==> config.mk <==
export PLATFORM = asap7
export DESIGN_NAME = free_list_flat
export DESIGN_NICKNAME = d
export VERILOG_FILES = /design/src/rtl/free_list_if.sv /design/src/rtl/free_list.sv /design/src/flat_wrapper.sv
export SDC_FILE = /design/constraint.sdc
export NUM_CORES = 2
export LEC_CHECK = 0
export CORE_MARGIN = 3
export CORE_UTILIZATION = 65
export CORNER = TC
export DETAILED_ROUTE_END_ITERATION = 7
export DONT_BUFFER_PORTS = 1
export PLACE_DENSITY_LB_ADDON = 0.15
export SLEW_MARGIN = 10
export SYNTH_ARGS = -nofsm -noshare
export SYNTH_HDL_FRONTEND = slang
export SYNTH_SLANG_ARGS = --single-unit
==> constraint.sdc <==
# times in ps, capacitances in fF
create_clock -name clk -period 2570 [get_ports clk]
set_input_delay 128.5 -clock clk [delete_from_list [all_inputs] [get_ports clk]]
set_output_delay 128.5 -clock clk [all_outputs]
set_load 5 [all_outputs]
==> src/rtl/free_list_if.sv <==
`default_nettype none
// ============================================================================
// Module   : free_list_if
// Purpose  : Rename/ROB-side bundle for the physical register free list.
// Revision : 1.0 - initial release
// ============================================================================
interface free_list_if #(
    parameter int PRW = 6
);
    logic [1:0]          alloc_en;
    logic [1:0]          alloc_rdy;
    logic [1:0][PRW-1:0] alloc_preg;
    logic [1:0]          rel_en;
    logic [1:0][PRW-1:0] rel_preg;
    logic [PRW:0]        free_cnt;
    logic [2:0]          err;

    modport master (
        output alloc_en, rel_en, rel_preg,
        input  alloc_rdy, alloc_preg, free_cnt, err
    );

    modport slave (
        input  alloc_en, rel_en, rel_preg,
        output alloc_rdy, alloc_preg, free_cnt, err
    );
endinterface
`default_nettype wire

==> src/rtl/free_list.sv <==
`default_nettype none
// ============================================================================
// Module   : free_list
// Purpose  : Circular-queue physical register free list, 2 pops + 2 pushes/cycle.
// Revision : 1.0 - initial release
// ============================================================================
module free_list #(
    parameter int PRW   = 6,
    parameter int NARCH = 16
) (
    input  wire logic  clk,
    input  wire logic  rst,
    free_list_if.slave fl
);
    localparam int               c_NPREG    = 1 << PRW;
    localparam logic [PRW:0]     c_RST_CNT  = (PRW+1)'(c_NPREG - NARCH);
    localparam logic [PRW-1:0]   c_RST_TAIL = PRW'(c_NPREG - NARCH);
    localparam logic [PRW+1:0]   c_CAP      = (PRW+2)'(c_NPREG);

    logic [PRW-1:0]     r_queue [c_NPREG];
    logic [PRW-1:0]     r_head;
    logic [PRW-1:0]     r_tail;
    logic [c_NPREG-1:0] r_free_map;
    logic [PRW:0]       r_free_cnt;
    logic [2:0]         r_err;

    logic               w_alloc_bad;
    logic               w_underflow;
    logic [1:0]         w_pop_req;
    logic [1:0]         w_pop_n;
    logic [1:0]         w_push_n;
    logic [PRW-1:0]     w_head1;
    logic [PRW-1:0]     w_tail1;
    logic [PRW-1:0]     w_wr1_idx;
    logic [c_NPREG-1:0] w_map_pop;
    logic [c_NPREG-1:0] w_map_next;
    logic [PRW+1:0]     w_base;
    logic [PRW:0]       w_cnt_next;
    logic               w_dup0, w_dup1;
    logic               w_ovf0, w_ovf1;
    logic               w_acc0, w_acc1;
    logic [2:0]         w_err_next;

    assign w_head1 = r_head + PRW'(1);
    assign w_tail1 = r_tail + PRW'(1);

    always_comb begin
        w_alloc_bad = (fl.alloc_en == 2'b10);
        w_pop_req   = {1'b0, fl.alloc_en[0]} + {1'b0, fl.alloc_en[1] & fl.alloc_en[0]};
        w_underflow = w_alloc_bad || ((PRW+1)'(w_pop_req) > r_free_cnt);
        w_pop_n     = w_underflow ? 2'd0 : w_pop_req;

        // Duplicate detection uses the map after this cycle's pops, so a
        // register popped and released on the same edge is accepted.
        w_map_pop = r_free_map;
        if (w_pop_n != 2'd0) w_map_pop[r_queue[r_head]]  = 1'b0;
        if (w_pop_n == 2'd2) w_map_pop[r_queue[w_head1]] = 1'b0;

        w_base = (PRW+2)'(r_free_cnt) - (PRW+2)'(w_pop_n);

        w_dup0 = w_map_pop[fl.rel_preg[0]];
        w_ovf0 = (w_base + (PRW+2)'(1)) > c_CAP;
        w_acc0 = fl.rel_en[0] & ~w_dup0 & ~w_ovf0;

        w_dup1 = w_map_pop[fl.rel_preg[1]] | (w_acc0 & (fl.rel_preg[1] == fl.rel_preg[0]));
        w_ovf1 = (w_base + (PRW+2)'(w_acc0) + (PRW+2)'(1)) > c_CAP;
        w_acc1 = fl.rel_en[1] & ~w_dup1 & ~w_ovf1;

        w_map_next = w_map_pop;
        if (w_acc0) w_map_next[fl.rel_preg[0]] = 1'b1;
        if (w_acc1) w_map_next[fl.rel_preg[1]] = 1'b1;

        w_push_n   = {1'b0, w_acc0} + {1'b0, w_acc1};
        w_cnt_next = (PRW+1)'(w_base + (PRW+2)'(w_push_n));
        w_wr1_idx  = w_acc0 ? w_tail1 : r_tail;

        w_err_next = r_err | {
            (fl.rel_en[0] & w_dup0) | (fl.rel_en[1] & w_dup1),
            (fl.rel_en[0] & ~w_dup0 & w_ovf0) | (fl.rel_en[1] & ~w_dup1 & w_ovf1),
            w_underflow
        };
    end

    always_ff @(posedge clk or posedge rst) begin
        if (rst) begin
            r_head     <= '0;
            r_tail     <= c_RST_TAIL;
            r_free_cnt <= c_RST_CNT;
            r_err      <= '0;
            for (int i = 0; i < c_NPREG; i++) begin
                r_free_map[i] <= (i >= NARCH);
                r_queue[i]    <= (i < c_NPREG - NARCH) ? PRW'(NARCH + i) : '0;
            end
        end else begin
            r_head     <= r_head + PRW'(w_pop_n);
            r_tail     <= r_tail + PRW'(w_push_n);
            r_free_cnt <= w_cnt_next;
            r_free_map <= w_map_next;
            r_err      <= w_err_next;
            if (w_acc0) r_queue[r_tail]    <= fl.rel_preg[0];
            if (w_acc1) r_queue[w_wr1_idx] <= fl.rel_preg[1];
        end
    end

    assign fl.alloc_preg[0] = r_queue[r_head];
    assign fl.alloc_preg[1] = r_queue[w_head1];
    assign fl.alloc_rdy     = {r_free_cnt >= (PRW+1)'(2), r_free_cnt != '0};
    assign fl.free_cnt      = r_free_cnt;
    assign fl.err           = r_err;
endmodule
`default_nettype wire

==> src/flat_wrapper.sv <==
// flat-port wrapper written by rule: the top's interface ports become plain ports
module free_list_flat 
#(
    parameter int PRW   = 6,
    parameter int NARCH = 16
)
  (clk, rst, fl_alloc_en, fl_rel_en, fl_rel_preg, fl_alloc_rdy, fl_alloc_preg, fl_free_cnt, fl_err);
  free_list_if #(.PRW(PRW)) fl_i ();
  input  wire logic clk;
  input  wire logic rst;
  input wire logic [$bits(fl_i.alloc_en)-1:0] fl_alloc_en;
  input wire logic [$bits(fl_i.rel_en)-1:0] fl_rel_en;
  input wire logic [$bits(fl_i.rel_preg)-1:0] fl_rel_preg;
  output wire logic [$bits(fl_i.alloc_rdy)-1:0] fl_alloc_rdy;
  output wire logic [$bits(fl_i.alloc_preg)-1:0] fl_alloc_preg;
  output wire logic [$bits(fl_i.free_cnt)-1:0] fl_free_cnt;
  output wire logic [$bits(fl_i.err)-1:0] fl_err;
  assign fl_i.alloc_en = fl_alloc_en;
  assign fl_i.rel_en = fl_rel_en;
  assign fl_i.rel_preg = fl_rel_preg;
  assign fl_alloc_rdy = fl_i.alloc_rdy;
  assign fl_alloc_preg = fl_i.alloc_preg;
  assign fl_free_cnt = fl_i.free_cnt;
  assign fl_err = fl_i.err;
  free_list #(.PRW(PRW), .NARCH(NARCH)) u_core (.clk(clk), .rst(rst), .fl(fl_i));
endmodule
# Word level (Yosys, flattened, before mapping)
# Index checks and enable logic that the tools add are counted.
# classes
muxes,32
magnitude_cmp,18
add_sub_neg,11
n_eq_ne,3
n_reduce_logical,9
n_bitwise,28
# ops
op,n
384-bit bitwise mux,2
384-bit two-way mux,2
64-bit two-way mux,4
64-bit bitwise AND,2
64-bit NOT,2
64-bit bitwise OR,2
6-bit binary-select mux with 6-bit select,2
6-bit demux with 6-bit select,2
6-bit two-way mux,7
"7-bit greater-or-equal comparator, second input constant",4
"6-bit by 7-bit less-than comparator with 1-bit output, second input constant",4
6-bit NOT with 7-bit output,4
1-bit demux with 6-bit select,4
"6-bit by 1-bit greater-or-equal comparator with 1-bit output, second input constant",4
"8-bit by 1-bit adder with 8-bit output, second input constant",2
"8-bit by 7-bit greater-than comparator with 1-bit output, second input constant",2
"7-bit by 1-bit less-than comparator with 1-bit output, second input constant",2
"6-bit by 1-bit adder with 6-bit output, second input constant",2
6-bit by 2-bit adder with 6-bit output,2
1-bit binary-select mux with 6-bit select,2
1-bit bitwise AND,10
8-bit by 1-bit adder with 8-bit output,1
7-bit by 2-bit subtractor with 8-bit output,1
7-bit by 2-bit adder with 7-bit output,1
other kinds (14),31
# word_totals
ff_bits,470
output_inout_bits,24
elab_cells,170
input_bits,18

# Depth between registers and ports, before layout
# logic_depth
word_depth,26
ltp_mapped,31
ltp_nobuf,20

# Worst setup path before layout
# Ideal clock, no wire load.
# synth_timing
kind,register to register
start,register u_core.r_head[1]
end,"register u_core.r_free_cnt[3], in the netlist u_core.fl.free_cnt[3]"
path_buffers,10
stages_incl_launch_ff,30
slack_ps,1670.3
arrival_ps,880.8
setup_time_ps,19.0
required_time_ps,2551.0
synth_period_minus_slack_ps,899.7
cell_sequence,DFFASRHQNx1 BUFx6f BUFx12f BUFx3 BUFx2 OA211x2 AO21x1 AOI21x1 AO221x1 AND2x2 INVx1 AND3x1 BUFx3 AO221x1 AO22x1 OR4x1 AO22x1 OR4x1 BUFx6f BUFx6f AOI21x1 BUFx3 NAND2x1 BUFx3 BUFx6f FAx1 NOR2x1 AND2x2 AO21x1 XNOR2x2
# synth_between
elab_cells_between_ends,43
cone_classes,add/sub: 5; order compare: 5; mux: 16; bitwise: 15; reduce/logical: 2
# synth_rtl
item,line,text
from (decl),free_list.sv:21,logic [PRW-1:0] r_head;
from (signal assigned),free_list.sv:95,r_head <= r_head + PRW'(w_pop_n);
6-bit by 1-bit adder with 6-bit output (*),free_list.sv:44,assign w_head1 = r_head + PRW'(1);
6-bit NOT with 7-bit output (*),-,
6-bit binary-select mux with 6-bit select (*),-,
6-bit two-way mux (*) (2 in a row),-,
net fl_alloc_preg[10],flat_wrapper.sv:15,output wire logic [$bits(fl_i.alloc_preg)-1:0] fl_alloc_preg;
6-bit by 7-bit less-than comparator with 1-bit output (not written as such) or 6-bit by 1-bit greater-or-equal comparator with 1-bit output (tied branches),free_list.sv:57,if (w_pop_n == 2'd2) w_map_pop[r_queue[w_head1]] = 1'b0;
1-bit logical AND (not written as such),free_list.sv:57,
1-bit two-way mux (not written as such),free_list.sv:57,
(+9 left out),-,
8-bit by 1-bit adder with 8-bit output or 1-bit bitwise AND (tied branches),"free_list.sv:66, free_list.sv:65",
8-bit by 1-bit adder with 8-bit output or 1-bit bitwise OR (tied branches),"free_list.sv:66, free_list.sv:65",
8-bit by 7-bit greater-than comparator with 1-bit output or 1-bit NOT (tied branches),"free_list.sv:66, free_list.sv:67",
1-bit NOT or 1-bit bitwise AND (tied branches),free_list.sv:67,w_acc1 = fl.rel_en[1] & ~w_dup1 & ~w_ovf1;
1-bit bitwise AND,free_list.sv:67,
1-bit by 1-bit adder with 2-bit output (*),free_list.sv:73,"w_push_n = {1'b0, w_acc0} + {1'b0, w_acc1};"
7-bit by 2-bit adder with 7-bit output (*),free_list.sv:74,w_cnt_next = (PRW+1)'(w_base + (PRW+2)'(w_push_n));
net u_core.w_cnt_next[3],free_list.sv:38,logic [PRW:0] w_cnt_next;
to (signal assigned),free_list.sv:88,r_free_cnt <= c_RST_CNT;
to (signal assigned),free_list.sv:97,r_free_cnt <= w_cnt_next;
to (decl),free_list.sv:24,logic [PRW:0] r_free_cnt;
# Mark *: on every way through the listed nets, which the timed path passes. The rest lies on a longest branch. The select of a mux whose other input is x is not followed.

# Worst setup path in the final report
# layout_timing
start,register u_core.r_head[1]
end,register u_core.r_queue[335] (netlist name)
# layout_between
elab_cells_between_ends,51
cone_classes,add/sub: 3; order compare: 7; mux: 22; bitwise: 16; reduce/logical: 3
# layout_rtl
item,line,text
6-bit by 1-bit adder with 6-bit output (*),free_list.sv:44,
6-bit NOT with 7-bit output (*),-,
6-bit binary-select mux with 6-bit select (*),-,
6-bit two-way mux (*) (2 in a row),-,
net fl_alloc_preg[6],flat_wrapper.sv:15,
6-bit by 7-bit less-than comparator with 1-bit output (not written as such) or 6-bit by 1-bit greater-or-equal comparator with 1-bit output (tied branches),free_list.sv:57,
1-bit logical AND (not written as such),free_list.sv:57,
1-bit two-way mux (not written as such),free_list.sv:57,
1-bit demux with 6-bit select (*),free_list.sv:57,
64-bit NOT (no line) (*),-,
64-bit bitwise AND (no line) (*),-,
64-bit two-way mux (*),free_list.sv:57,
"parallel branches: the longest is 12 deep, another holds 8-bit by 1-bit adder with 8-bit output",-,
384-bit two-way mux (*),free_list.sv:101,if (w_acc1) r_queue[w_wr1_idx] <= fl.rel_preg[1];
"to (signal, indexed assignment)",free_list.sv:92,r_queue[i] <= (i < c_NPREG - NARCH) ? PRW'(NARCH + i) : '0;
"to (signal, indexed assignment)",free_list.sv:100,if (w_acc0) r_queue[r_tail] <= fl.rel_preg[0];
"to (signal, indexed assignment)",free_list.sv:101,
to (decl),free_list.sv:20,logic [PRW-1:0] r_queue [c_NPREG];
# Mark *: on every way through the listed nets, which the timed path passes. The select of a mux whose other input is x is not followed.

==> results.py <==
metrics = {
    "synthesis": {
        "synth_top_area_share": 0.329,
        "syn_area_um2": 542,
        "syn-mean-instance-area_um2": 0.133,
        "synth_ff_type": "DFFASRHQNx1",
        "synth-async-reset-ratio": 1.00,
        "synth_comb_area_leader": "compound AO/OA/AOI/OAI gates",
        "synthAdderAreaFrac": 0.00113,
        "synthTopCellsByArea": "DFFASRHQNx1 33%, AO221x1 8.0%, AND3x1 5.0%, BUFx2 4.5%, OA211x2 4.2%",
        "ys_types": 52,
        "yosysTopAreaCell": "DFFASRHQNx1",
        "synthCells": 4064,
        "synth-simple-area-share": 0.229,
        "ys_seq_area_frac": 0.329,
        "yosys_warnings": 1,
        "netlist_top_cells_count": "470 x DFFASRHQNx1, 378 x INVx1, 334 x BUFx2, 310 x AND3x1, 298 x AO221x1",
        "yosysMostFrequentCell": "DFFASRHQNx1",
        "synth_compound_area_frac": 0.343,
        "synth_xor_area_frac": 0.00739,
        "synth-seq-cells": 470,
    },
    "sta": {
        "fin_worst_skew_ps": 13.5,
        "tightest_slew_ps": 329,
        "slew_violations": 30,
        "relSlewSlack": -0.0270,
        "period_needed_ps": 1660,
        "hold_viol": 0,
        "fmax_mhz": 602,
        "tns_ps": 0,
        "fin_crit_sh": 0.646,
        "rsz0062_at_grt": "no",
        "setup_viol": 0,
    },
    "critical_path": {
        "path_max_fanout": 98,
        "cpPeakStageDelay_ps": 124,
        "r2r_slack_ps": 910,
        "critPathLaunchType": "register",
        "path_cells": "BUFx6f -> BUFx3 -> BUFx6f -> BUFx3 -> NAND2x1 -> OA21x2 -> AO221x1 -> OA211x2 -> NOR2x1 -> AO221x1 -> INVx1 -> AND3x1 -> AO221x1 -> AO22x1 -> OR4x1 -> AO22x1 -> OR4x1 -> BUFx3 -> NAND2x2 -> INVx1 -> OA21x2 -> OA33x2 -> AO222x2",
        "path_class": "reg -> reg",
        "end_kind": "register",
        "critPathSlowestCell": "BUFx3",
        "critPathArrivalTime_ps": 1752,
        "required_ps": 2662,
    },
    "routing": {
        "viasPerCell": 10.7,
        "vias": 47828,
        "drt-total-wl_mm": 18.6,
        "wl_per_cell_um": 4.15,
        "initialDrtViolationCount": 1988,
        "drt-pass1-iter-count": 5,
        "drt.antenna.violating_nets": 0,
        "drc": 0,
    },
    "global_route": {
        "grt_pass1_wl_mm": 25.8,
        "grtUsageTotal": 0.172,
        "grt_pass1_vias": 38640,
        "grt_max_degree": 123,
        "grt.overflow.total": 0,
    },
    "clock_network": {
        "postCtsHoldBufs": 0,
        "cts_made_buffers": 27,
        "cts_setup_buffers": 0,
        "clkSinkCount": 470,
        "clock_latency_ps": 108,
        "cts.path.max_buffers": 3,
        "path_clk_slew_ps": 24,
        "htree_num_levels": 1,
        "cts_tree": "done",
        "root_buffer": "BUFx8",
        "ctsResizeCount": 0,
    },
    "power": {
        "p_total_mw": 1.14,
        "p_leak_nw": 416,
        "power_density_nw_per_um2": 2050,
        "ir_drop_mv": 1.31,
    },
    "cells_and_area": {
        "area_growth_pct": 2.39,
        "multiInputGateArea_um2": 315,
        "final_nets": 4226,
        "diodes": 0,
        "regArea_um2": 178,
        "fillers": 4473,
        "drive_gt1_frac": 0.234,
    },
    "die": {
        "start_util": 0.657,
        "io_pins": 42,
        "core_area_um2": 825,
        "num_rows": 106,
        "fp.dieArea_um2": 1220,
        "dieHeight_um": 34.9,
        "die_w_um": 34.9,
    },
    "placed_design": {
        "routabilityCongestion": 0.687,
        "dp_hpwl_mm": 11.8,
        "io_buffer_count": 0,
    },
    "worst_hold_path": {
        "hp-class": "in -> reg",
    },
    "run": {
        "cap_violations": 0,
    },
    "status": {
        "violations": "max-slew violations",
        "status": "finished with violations",
    },
}
-- power by group --
| group | leakage, nW | total [mW] | internal (mW) | switching [mW] |
|---|---|---|---|---|
| Sequential | 78.1 | 0.217 | 0.193 | 0.0235 |
| Clock | 16.1 | 0.164 | 0.0816 | 0.0823 |
| Combinational | 322 | 0.758 | 0.268 | 0.490 |
| Total | 416 | 1.14 | 0.543 | 0.596 |
-- layer usage --
metal | global-route usage | wire length, um
M4 | 0.0985 | 4500
M2 | 0.370 | 4730
M5 | 0.0478 | 949
M6 | 0 | 48
M3 | 0.330 | 8410
M7 | 0 | 0
-- per-stage QoR --
stage                     worst slack [ps]  cell area (um2)  utilization  instances  hold WS [ps]
after floorplan                        297              563            -       4533          70.0
after global placement                1116              544        0.659       4440          71.2
after detailed placement              1102              544        0.659       4440          71.6
after CTS                             1091              554        0.672       4488          29.8
after global routing                   959              555        0.673       4490          26.4
final                                  910              555        0.673       4490          31.2
-- registers in the layout (all words and copies together), names as in the netlist --
signal              count
u_core.r_free_map      64
u_core.r_tail           6
u_core.fl.free_cnt      7
u_core.r_queue        384
u_core.r_head           6
u_core.fl.err           3
-- worst max-delay path: cells and delay by family (launching register included) --
| kind | cells | cell delay, ps |
|---|---|---|
| compound gates | 10 | 501 |
| buf+inv | 7 | 585 |
| flops | 1 | 61 |
| simple gates | 6 | 273 |
-- kinds of logic (layout without fill, tap and decap cells) --
kind of cell / Yosys count / count (layout)
adders and majority gates: 3 / 3
and+or+nand+nor: 1353 / 1353
xor gates and xnor gates: 25 / 25
other: 1 / 470
buffers and inverters: 794 / 485
DFF: 470 / 470
AOI/OAI and AO/OA: 1418 / 1418
-- cells in the final DEF, fill, tap and decap left out, types with 7 or more instances in the layout --
cell type and instances:
OA31x2 71, OR2x2 15, OR4x1 130, AO22x1 51, AO221x1 298, AO222x2 46, BUFx3 41, INVx1 374
TIEHIx1 470, AOI22x1 22, INVx3 8, AO211x2 24, AOI221x1 22, NAND2x1 219, OA21x2 210, BUFx16f 24
OAI22x1 45, AO32x1 24, OA211x2 195, AOI21x1 62, AOI211x1 32, OR3x1 227, XNOR2x2 23, OAI21x1 49
AND4x1 52, AND3x1 310, NOR2x1 125, BUFx10 7, NOR3x1 25, OA22x2 18, AO21x1 216, DFFASRHQNx1 470
BUFx6f 7, OA33x2 21, AND2x2 232
-- final timing paths --
check / from / end / cells after the start
max reg2reg: u_core.r_head[1] / u_core.r_queue[335] / 23
max: u_core.r_head[1] / u_core.r_queue[335] / 23
min: fl_rel_en[1] / u_core.fl.err[2] / 1
max in group asynchronous: rst / u_core.r_free_map[41] / 4
min reg2reg: u_core.r_queue[340] / u_core.r_queue[340] / 2
min in group asynchronous: rst / u_core.r_queue[114] / 1
-- cell type report --
cell class	count	area share
clock buffers	39	0.0177
clock inverters	9	0.00181
inverters	385	0.0308
multi-input cells	2799	0.567
flip-flops and latches	470	0.321
well taps	266	0.0140
tie cells	470	0.0370
repair buffers	52	0.0106
Note: power is estimated with default switching activity, not from simulation.
